## src/rtl/bram_stream_reader.sv

```systemverilog
// bram_stream_reader: walks base..base+length-1 on a BRAM with a 1-cycle registered read and streams the words out.
// Latency: out_valid rises two edges after the accepting start edge; sustains one word per clock.
// Backpressure: out_ready low holds the head word; reads stop once FIFO words plus the in-flight read reach 2.
// Optional abort input: define BRAM_STREAM_READER_ABORT_EN.

// Two-entry skid FIFO that catches BRAM read data while the stream is stalled.
module bram_stream_reader_fifo #(
  parameter int W = 8
) (
  input  logic         clk,
  input  logic         rst,
  input  logic         flush_i,
  input  logic         push_i,
  input  logic [W-1:0] push_dat_i,
  input  logic         pop_i,
  output logic [W-1:0] head_dat_o,
  output logic [1:0]   cnt_o
);

  logic [W-1:0] mem_q [2];
  logic         wptr_q;
  logic         rptr_q;
  logic [1:0]   cnt_q;
  logic [1:0]   cnt_d;

  // Occupancy follows push/pop; simultaneous push and pop leave it unchanged.
  always_comb begin
    cnt_d = cnt_q;
    if (push_i && !pop_i) begin
      cnt_d = cnt_q + 2'd1;
    end else if (!push_i && pop_i) begin
      cnt_d = cnt_q - 2'd1;
    end
  end

  // Storage and pointers; flush drops everything, including a push on the same edge.
  always_ff @(posedge clk or posedge rst) begin
    if (rst) begin
      mem_q[0] <= '0;
      mem_q[1] <= '0;
      wptr_q   <= 1'b0;
      rptr_q   <= 1'b0;
      cnt_q    <= 2'd0;
    end else if (flush_i) begin
      wptr_q   <= 1'b0;
      rptr_q   <= 1'b0;
      cnt_q    <= 2'd0;
    end else begin
      if (push_i) begin
        mem_q[wptr_q] <= push_dat_i;
        wptr_q        <= ~wptr_q;
      end
      if (pop_i) begin
        rptr_q <= ~rptr_q;
      end
      cnt_q <= cnt_d;
    end
  end

  assign head_dat_o = mem_q[rptr_q];
  assign cnt_o      = cnt_q;

  // The issue rule upstream must keep the FIFO from overflowing.
  assert property (@(posedge clk) disable iff (rst)
    !(push_i && !pop_i && !flush_i && (cnt_q == 2'd2)));

  // The stream never pops an empty FIFO.
  assert property (@(posedge clk) disable iff (rst)
    !(pop_i && !flush_i && (cnt_q == 2'd0)));

endmodule

module bram_stream_reader #(
  parameter int ABITS = 12,
  parameter int DBITS = 8
) (
  input  logic             clk,
  input  logic             rst,
  input  logic             start,
  input  logic [ABITS-1:0] base_addr,
  input  logic [ABITS:0]   length,
`ifdef BRAM_STREAM_READER_ABORT_EN
  input  logic             abort,
`endif
  output logic             busy,
  output logic             done,
  output logic [ABITS-1:0] mem_addr,
  input  logic [DBITS-1:0] mem_rdata,
  output logic             out_valid,
  input  logic             out_ready,
  output logic [DBITS-1:0] out_data,
  output logic             out_last
);

  typedef enum logic {
    IDLE = 1'b0,
    RUN  = 1'b1
  } state_t;

  localparam logic [ABITS:0]   LEN_ONE  = (ABITS+1)'(1);
  localparam logic [ABITS-1:0] ADDR_ONE = ABITS'(1);

  state_t           state_q;
  logic [ABITS-1:0] addr_q;
  logic [ABITS:0]   rem_q;
  logic [ABITS:0]   left_q;
  logic             pend_q;
  logic             done_q;

  logic [1:0]       fcnt;
  logic [DBITS-1:0] head_dat;
  logic             pop;
  logic             issue;
  logic             abort_w;
  logic [2:0]       occ;

  // Abort only has an effect while a transfer is running.
`ifdef BRAM_STREAM_READER_ABORT_EN
  assign abort_w = (state_q == RUN) && abort;
`else
  assign abort_w = 1'b0;
`endif

  assign pop = out_valid && out_ready;

  // Words held or in flight once this edge's pop has left; a new read may only start below 2.
  assign occ = {1'b0, fcnt} + {2'b00, pend_q} - {2'b00, pop};

  // Read issue: addresses remain and the FIFO can absorb the data two edges from now.
  assign issue = (state_q == RUN) && (rem_q != '0) && (occ < 3'd2) && !abort_w;

  bram_stream_reader_fifo #(
    .W(DBITS)
  ) u_fifo (
    .clk        (clk),
    .rst        (rst),
    .flush_i    (abort_w),
    .push_i     (pend_q),
    .push_dat_i (mem_rdata),
    .pop_i      (pop),
    .head_dat_o (head_dat),
    .cnt_o      (fcnt)
  );

  // Transfer control: launch, address walk, pop accounting, completion and abort.
  always_ff @(posedge clk or posedge rst) begin
    if (rst) begin
      state_q <= IDLE;
      addr_q  <= '0;
      rem_q   <= '0;
      left_q  <= '0;
      pend_q  <= 1'b0;
      done_q  <= 1'b0;
    end else begin
      done_q <= 1'b0;
      pend_q <= issue;
      case (state_q)
        IDLE: begin
          if (start) begin
            if (length != '0) begin
              state_q <= RUN;
              addr_q  <= base_addr;
              rem_q   <= length;
              left_q  <= length;
            end else begin
              // Empty transfer completes immediately without entering RUN.
              done_q  <= 1'b1;
            end
          end
        end
        RUN: begin
          if (abort_w) begin
            state_q <= IDLE;
            rem_q   <= '0;
            left_q  <= '0;
          end else begin
            if (issue) begin
              addr_q <= addr_q + ADDR_ONE;
              rem_q  <= rem_q - LEN_ONE;
            end
            if (pop) begin
              left_q <= left_q - LEN_ONE;
              if (left_q == LEN_ONE) begin
                state_q <= IDLE;
                done_q  <= 1'b1;
              end
            end
          end
        end
        default: state_q <= IDLE;
      endcase
    end
  end

  assign busy      = (state_q == RUN);
  assign done      = done_q;
  assign mem_addr  = addr_q;
  assign out_valid = (fcnt != 2'd0);
  assign out_data  = head_dat;
  assign out_last  = out_valid && (left_q == LEN_ONE);

  // A stalled word stays put until it is taken or the transfer is aborted.
  assert property (@(posedge clk) disable iff (rst)
    (out_valid && !out_ready && !abort_w) |=> (out_valid && $stable(out_data) && $stable(out_last)));

endmodule

```

## config.mk

```make
export PLATFORM = ihp-sg13g2
export DESIGN_NAME = bram_stream_reader
export DESIGN_NICKNAME = d
export VERILOG_FILES = /design/src/rtl/bram_stream_reader.sv
export SDC_FILE = /design/constraint.sdc
export NUM_CORES = 1
export LEC_CHECK = 0
export BUFFER_PORTS_ARGS = -buffer_cell sg13g2_buf_2
export CORE_ASPECT_RATIO = 0.8
export CORE_UTILIZATION = 61
export DETAILED_ROUTE_END_ITERATION = 7
export PLACE_DENSITY = 0.95
export REMOVE_ABC_BUFFERS = 1
export SLEW_MARGIN = 10
export SYNTH_ARGS = -nofsm -noshare
export SYNTH_HDL_FRONTEND = slang
export SYNTH_SLANG_ARGS = --single-unit
```

## constraint.sdc

```tcl
create_clock -name clk -period 3.4 [get_ports clk]
set_clock_uncertainty 0.15 [all_clocks]
set_input_delay 0.34 -clock clk [delete_from_list [all_inputs] [get_ports clk]]
set_output_delay 0.34 -clock clk [all_outputs]
set_load 0.02 [all_outputs]
```

# Yosys cells after proc, flatten, opt, wreduce, memory -nomap -nowiden
# Cells that the tools add are included.
# Widths: inputs -> output; s select.
# op_classes
bitwise	5
n_mux	28
eq_ne	5
shifts	0
n_lt_le_gt_ge	4
n_reduce_logical	15
div_mod_pow	0
n_mul	0
n_addsub	7
# op_table
cell	count
$mux 13	4
$pmux 13 s2	2
$mux 12	3
$mux 8	4
$reduce_bool 13->1	2
$sub 13x1->13 const B	2
$pmux 12 s2	1
$bwmux 16	1
$eq 13x1->1 const B	1
$add 12x1->12 const B	1
$demux 8 s1	1
$mux 1	8
$logic_and 1x1->1	7
$reduce_and 3->1	2
$ge 2x2->1 const B	2
$mux 2	2
$ne 2x1->1 const B	2
$ne 2x2->1 const B	2
$not 1->2	2
$pmux 1 s2	2
$reduce_bool 2->1	2
$add 2x1->3	1
$lt 3x2->1 const B	1
$not 1->1	3
5 further kinds	6
# totals
ram_bits	0
wordCells	75
latch_bits	0
inputBits	37
romBits	0
register_bits	61
mem_count	0

# Logic depth before layout (Yosys ltp)
# Gate-level depths: netlist of run 1.
# depth
depth_word	7
depth_mapped	8
depth_no_buf	6

# Modules after synthesis
# From an unflattened synthesis of run 1, not the netlist that was laid out.
# hier_totals
cells_unflattened	403
area_unflattened_um2	6398.4
# by_module_without_submodules
module	cells_each	n_inst	seq_area_each_um2	area_each_um2
bram_stream_reader	340	1	2008.5	4778.2
bram_stream_reader_fifo	63	1	979.8	1620.2

# Worst setup path after synthesis of run 1
# No wires, ideal clock.
# synth_timing
path_kind	in2reg
start	input length[5]
end	register left_q[9]
required_time_ns	3.123
arrival_time_ns	1.201
slack_ns	1.921
path_stages	7
setup_time_ns	0.127
path_cell_list	nor4_1 -> nand4_1 -> a22oi_1 -> buf_1 -> buf_1 -> nand2_1 -> a22oi_1
# synth_via
elab_chain_cells	3
# synth_rtl
item	line_no	text
from (decl)	81	input logic [ABITS:0] length,
$reduce_bool 13->1	160	if (length != '0) begin
$ne 2x2->1 (no source line)	-	
$reduce_and 3->1 (no source line)	-	
to (signal assigned)	164	left_q <= length;
to (signal assigned)	182	left_q <= left_q - LEN_ONE;
to (decl)	106	logic [ABITS:0] left_q;
# Every way passes these cells.
# A chain may end at the register's enable or synchronous reset.

# Final worst setup path of run 1
# layout_timing
start	register left_q[3]
end	output out_last
# layout_via
elab_chain_cells	2
# layout_rtl
item	line_no	text
$eq 13x1->1	200	assign out_last = out_valid && (left_q == LEN_ONE);
$logic_and 1x1->1	200	
to (decl)	92	output logic out_last
# Every way passes these cells.

==> impl_metrics.env, run 1 <==
export IMPL_area_growth_pct=17.2
export IMPL_drv_max_cap_violation_count=0
export IMPL_path_class="register to output pin"
export IMPL_critical_path_top_cell_by_count="sg13g2_nor4_1"
export IMPL_design_core_area_um2=9600
export IMPL_postSynthAreaPerCell_um2=16.6
export IMPL_min_delay_worst_endpoint="u_fifo.mem_q[2]"
export IMPL_fraction_of_final_layout_cells_sized_beyond_drive_strength_1=0.174
export IMPL_tritoncts_num_buffers=17
export IMPL_hold_path_startpoint="mem_rdata[2]"
export IMPL_cp_buffers_inverters=1
export IMPL_postSynthCellCount=361
export IMPL_start_util=0.624
export IMPL_synth_top_area_share=0.499
export IMPL_synth_yosys_warnings=1
export IMPL_netlist_cell_type_count=29
export IMPL_timing_critical_path_arrival_ns=1.55
export IMPL_synthesized_area_um2=5990
export IMPL_holdPathStages=2
export IMPL_postSynthRegisterBits=61
export IMPL_startpoint_type="register"
export IMPL_timing_hold_worst_class="input port to register"
export IMPL_tritonroute_pass_1_iters=4
export IMPL_clock_latency_ns=0.33
export IMPL_regToRegStartpoint="rem_q[0]"
export IMPL_slew_viol_final=0
export IMPL_track_usage=0.0976
export IMPL_utilization=0.732
export IMPL_path_depth_of_the_worst_reg2reg_path=8
export IMPL_global_route_wire_length_before_repair_um=20000
export IMPL_synth_sequential_area_ratio=0.499
export IMPL_gp_routability_congestion=0.548
export IMPL_drv_fanout=1
export IMPL_fmax_ghz=0.491
export IMPL_clk_sink_count=61
export IMPL_r2r_end="rem_q[6]"
export IMPL_placement_rows=23
export IMPL_tritoncts_clock_tree="built"
export IMPL_crit_chain="nor4_1, nand3_1, nor4_1, and2_1, buf_2"
export IMPL_timing_final_hold_violations=0
export IMPL_synth_top_cells_by_count="sg13g2_dfrbpq_1, sg13g2_o21ai_1, sg13g2_mux2_1"
export IMPL_hold_buffers=0
export IMPL_setup_viol=0
export IMPL_synth_largest_area_cell="sg13g2_dfrbpq_1"
export IMPL_grt_max_degree=17
export IMPL_setup_tns_ns=0
export IMPL_post_cts_repair_setup_buffers=0
export IMPL_routed_wl_um=12900
export IMPL_outcome="finished, violations left"
export IMPL_routed_wire_length_per_instance_um=28.5
export IMPL_drt_first_iter_violations=294
export IMPL_vias_per_cell=6.90
export IMPL_failed_checks="fanout limit"
export IMPL_tightestPinTransition_ns=0.497
export IMPL_layout_worst_path_cycle_share=0.599
export IMPL_cts_resized=0
export IMPL_htreeDepth=4
export IMPL_floorplan_die_width_um=146
export IMPL_critPathSlowestCell="sg13g2_nor4_1"
export IMPL_unrepaired_setup_endpoints_after_global_routing="no"
export IMPL_clockRootBuffer="sg13g2_buf_4"
export IMPL_timing_critical_path_to_type="output pin"
export IMPL_detailroute_via_count=3141
export IMPL_post_route_drc_count=0
export IMPL_postSynth_topFlopCell="sg13g2_dfrbpq_1"
export IMPL_synth_most_common_cell="sg13g2_dfrbpq_1"
export IMPL_route_antenna_remaining_nets=0
export IMPL_num_nets_final=491
export IMPL_leakage_nw=206
export IMPL_floorplan_die_area_um2=18000
export IMPL_top_level_ports=61
export IMPL_period_needed_ns=2.04
export IMPL_cp_slowest_stage_delay_ns=0.35
export IMPL_hpwlAfterDp_um=9880
export IMPL_first_global_vias=3045
export IMPL_cts_clk_slew_worst_paths_ns=0.03
export IMPL_tapcells_inserted=0
export IMPL_worstPathMaxFanout=4
export IMPL_port_buffers=60
export IMPL_pwr_density_cell_nw_per_um2=451
export IMPL_timing_critical_path_max_delay_family="simple AND/OR/NAND/NOR gates"
export IMPL_synth_top_cells_by_area="sg13g2_dfrbpq_1, sg13g2_mux2_1, sg13g2_o21ai_1"
export IMPL_clock_tree_buffer_depth=2
export IMPL_worst_ep_required_time_ns=2.91
export IMPL_antennaDiodeCount=0
export IMPL_vdd_ir_drop_worst_mv=3.92
export IMPL_die_h_um=124
export IMPL_grt_antenna_before_repair=0
export IMPL_max_slew_margin=0.802
export IMPL_critical_path_depth=5
export IMPL_r2r_setup_slack_ns=1.42
export IMPL_globalRouteOverflowTotal=0
## worst max path at each step
stage                          from  slack (ns)     endpoint
final                     left_q[3]        1.36     out_last
after floorplan                busy        0.96     rem_q[4]
after global routing      left_q[3]        1.18     out_last
after detailed placement  length[2]        1.33  mem_addr[0]
after global placement    length[2]        1.41     rem_q[6]
after CTS                 left_q[3]        1.34     out_last
## worst register-to-register path: cells and delay by family (launching register included)
family	cells	stage delay [ns]
compound gates	3	0.38
buf+inv	2	0.36
flops	1	0.24
simple gates	3	0.72
## layout make-up
class | count | area [um2]
fillers | 432 | 2580
clock buffers | 17 | 392
repair buffers | 92 | 777
multi-input cells | 259 | 2720
flip-flops and latches | 61 | 2990
inverters | 23 | 125
clock inverters | 3 | 16.3
## metal layers
layer | track usage | vias to the layer above | routed length (um)
Metal5 | 0 | - | 24
Metal4 | 0.00410 | 4 | 812
Metal3 | 0.147 | 158 | 5490
Metal2 | 0.254 | 1433 | 6620
Metal1 | - | 1546 | -
## power by group
group          switching [mW]  internal [mW]  total (mW)
Combinational           0.571          0.451        1.02
Clock                   0.197          0.356       0.554
Sequential              0.186           1.40        1.59
Total                   0.953           2.21        3.17
## cells by family after synthesis
| group | Yosys count | share of synthesized area |
|---|---|---|
| AOI/OAI and AO/OA | 100 | 0.170 |
| xor gates and xnor gates | 3 | 0.00727 |
| muxes | 27 | 0.0817 |
| and+or+nand+nor | 129 | 0.196 |
| DFF | 61 | 0.499 |
| buffers and inverters | 41 | 0.0469 |
## sequential cells by signal, indices dropped and copies added (netlist names)
register	cells
busy	1
done	1
left_q	13
mem_addr	12
pend_q	1
rem_q	13
u_fifo.cnt_o	2
u_fifo.mem_q	16
u_fifo.rptr_q	1
u_fifo.wptr_q	1
## through the flow
stage | std cells | cell area (um2) | hold WS, ns | worst slack [ns] | power, mW
floorplan | 343 | 5840 | 0.117 | 0.964 | 2.22
CTS | 455 | 7020 | 0.0455 | 1.34 | 3.17
global route | 455 | 7020 | 0.0290 | 1.18 | 3.32
detailed placement | 435 | 6610 | 0.137 | 1.33 | 2.59
global placement | 435 | 6610 | 0.129 | 1.41 | 2.52
finish | 455 | 7020 | 0.0602 | 1.36 | 3.17
## layout by cell type, fill, tap and decap left out, drive strengths merged
cell type and instances:
a21oi 25, nor2 21, buf 109, xor2 2, nor4 9, dfrbpq 61
nand2 20, inv 26, a21o 7, o21ai 45, or2 8, and4 2
nand3b 1, nand2b 4, xnor2 1, mux2 27, and3 3, nand4 6
nor3 16, nor2b 6, nand3 21, a221oi 12, and2 10, a22oi 11
or4 2
Power figures use the tool's default switching activity.
==> run 2, diff against run 1 <==
--- a/config.mk
+++ b/config.mk
@@ -7,9 +7,9 @@
 export LEC_CHECK = 0
 export BUFFER_PORTS_ARGS = -buffer_cell sg13g2_buf_2
 export CORE_ASPECT_RATIO = 0.8
-export CORE_UTILIZATION = 61
+export CORE_UTILIZATION = 57
 export DETAILED_ROUTE_END_ITERATION = 7
-export PLACE_DENSITY = 0.95
+export PLACE_DENSITY = 0.93
 export REMOVE_ABC_BUFFERS = 1
 export SLEW_MARGIN = 10
 export SYNTH_ARGS = -nofsm -noshare
==> constraint.sdc (replaced) <==
create_clock -name clk -period 1.9 [get_ports clk]
set_clock_uncertainty 0.15 [all_clocks]
set_input_delay 0.19 -clock clk [delete_from_list [all_inputs] [get_ports clk]]
set_output_delay 0.19 -clock clk [all_outputs]
set_load 0.02 [all_outputs]
==> run 2 against run 1 <==
The run still ends with fanout limit unresolved. Cell area grew 9.1%. First-iteration DRC count down 6.8%. Utilization increased by 4.0 points. Setup slack lost 1.3 ns. Critical path depth grew 4. Worst hold slack got worse by 0.049 ns. Via count is 4.9% higher. Die area rose by 5.2%. Clock power up 82%. Flip-flop and latch count is the same. Total power increased by 81%. Sequential share of layout area down 3.6 points. Critical endpoint is now rem_q[4].
==> impl_metrics.env, run 2 (synthesized netlist as in run 1, its figures left out) <==
export IMPL_htreeDepth=4
export IMPL_design_core_area_um2=9930
export IMPL_first_global_vias=3281
export IMPL_port_buffers=60
export IMPL_timing_critical_path_to_type="register"
export IMPL_fin_cells=497
export IMPL_worst_ep_required_time_ns=1.94
export IMPL_tritoncts_num_buffers=17
export IMPL_track_usage=0.0988
export IMPL_start_util=0.603
export IMPL_grt_max_degree=17
export IMPL_die_h_um=127
export IMPL_slew_viol_final=0
export IMPL_global_route_wire_length_before_repair_um=20900
export IMPL_layout_worst_path_cycle_share=0.965
export IMPL_tightestPinTransition_ns=0.481
export IMPL_report_power_total_mw=5.72
export IMPL_tapcells_inserted=0
export IMPL_setup_tns_ns=0
export IMPL_clock_latency_ns=0.33
export IMPL_tritonroute_pass_1_iters=4
export IMPL_routed_wl_um=13400
export IMPL_area_growth_pct=27.9
export IMPL_flip_flop_count_of_the_largest_register_after_layout=16
export IMPL_num_nets_final=533
export IMPL_dp_cells=444
export IMPL_tritoncts_clock_tree="built"
export IMPL_timing_hold_worst_class="input port to register"
export IMPL_grt_antenna_before_repair=0
export IMPL_placement_rows=23
export IMPL_vdd_ir_drop_worst_mv=8.08
export IMPL_detailroute_via_count=3294
export IMPL_timing_final_hold_violations=0
export IMPL_largest_register="u_fifo.mem_q"
export IMPL_top_regs="u_fifo.mem_q: 16 flops, left_q: 13 flops, rem_q: 13 flops"
export IMPL_most_common_layout_cells="sg13g2_buf_2, sg13g2_dfrbpq_1, sg13g2_o21ai_1, sg13g2_buf_1, sg13g2_dlygate4sd3_1"
export IMPL_top_level_ports=61
export IMPL_leakage_nw=211
export IMPL_cts_clk_slew_worst_paths_ns=0.03
export IMPL_pwr_density_cell_nw_per_um2=746
export IMPL_cell_area_reported_after_detailed_placement_um2=6700
export IMPL_fmax_ghz=0.546
export IMPL_globalRouteOverflowTotal=0
export IMPL_post_route_drc_count=0
export IMPL_finalHoldWorstSlack_ns=0.0110
export IMPL_setup_viol=0
export IMPL_final_common_cell="sg13g2_buf_2"
export IMPL_drt_first_iter_violations=274
export IMPL_clk_sink_count=61
export IMPL_hpwlAfterDp_um=9580
export IMPL_fraction_of_final_layout_cells_sized_beyond_drive_strength_1=0.175
export IMPL_startpoint_type="input port"
export IMPL_utilization=0.772
export IMPL_max_slew_margin=0.808
export IMPL_routed_wire_length_per_instance_um=26.9
export IMPL_drv_max_cap_violation_count=0
export IMPL_floorplan_die_width_um=150
export IMPL_antennaDiodeCount=0
export IMPL_path_class="input port to register"
export IMPL_layout_cell_area_non_filler_um2=7660
export IMPL_route_antenna_remaining_nets=0
export IMPL_finalWorstSetupSlack_ns=0.0669
export IMPL_clock_tree_buffer_depth=2
export IMPL_vias_per_cell=6.63
export IMPL_floorplan_die_area_um2=19000
export IMPL_gp_routability_congestion=0.554
export IMPL_drv_fanout=1
export IMPL_worstPathMaxFanout=6
export IMPL_period_needed_ns=1.83
export IMPL_timing_critical_path_arrival_ns=1.87
export IMPL_clockRootBuffer="sg13g2_buf_4"
export IMPL_failed_checks="fanout limit"
export IMPL_place_worst_setup_slack_ns=0.210
export IMPL_outcome="finished, violations left"
run 2: path summary, 6_finish.rpt:
path                               start       endpoint  slack, ns  cells past startpoint
min in group asynchronous            rst      left_q[6]       0.20                      3
hold reg to reg            u_fifo.wptr_q  u_fifo.wptr_q       0.14                      1
setup reg to reg             mem_addr[0]    mem_addr[9]       0.24                      6
setup / recovery              length[11]       rem_q[4]       0.07                      9
max in group asynchronous            rst    mem_addr[3]       1.17                      4
hold / removal                 length[9]      left_q[9]       0.01                      4
run 2: area by class of cell:
cell class / instances / area, um2
Sequential cell: 61 / 2990
Fill cell: 359 / 2270
Inverter: 23 / 125
Clock inverter: 3 / 16.3
Clock buffer: 17 / 392
Timing Repair Buffer: 134 / 1400
Multi-Input combinational cell: 259 / 2750
run 2: report_power, final:
group	internal (mW)	total, mW	switching (mW)
registers	2.51	2.83	0.314
logic	0.860	1.89	1.03
clock network	0.638	1.01	0.368
total	4.01	5.72	1.71
run 2: per-layer routing:
layer / vias to the layer above / track usage / routed length (um)
Metal3: 138 / 0.149 / 5580
Metal1: 1620 / - / -
Metal5: - / 0 / 8
Metal4: 4 / 0.00242 / 763
Metal2: 1532 / 0.256 / 7030
run 2: worst max-delay path: stages:
cell	delay, ns
sg13g2_dlygate4sd3_1	0.37
sg13g2_buf_2	0.09
sg13g2_nor4_1	0.21
sg13g2_nand4_1	0.28
sg13g2_nand2_1	0.18
sg13g2_buf_1	0.17
sg13g2_buf_1	0.16
sg13g2_nor2_1	0.07
sg13g2_nor4_1	0.15
run 2: timing repair:
| action | CTS | global route |
|---|---|---|
| hold buffers | 33 | 0 |
| resized for setup | 0 | 2 |
| endpoints found under the setup margin | 0 | 1 |
| setup buffers | 0 | 0 |
| endpoints found under the hold margin | 51 | 0 |
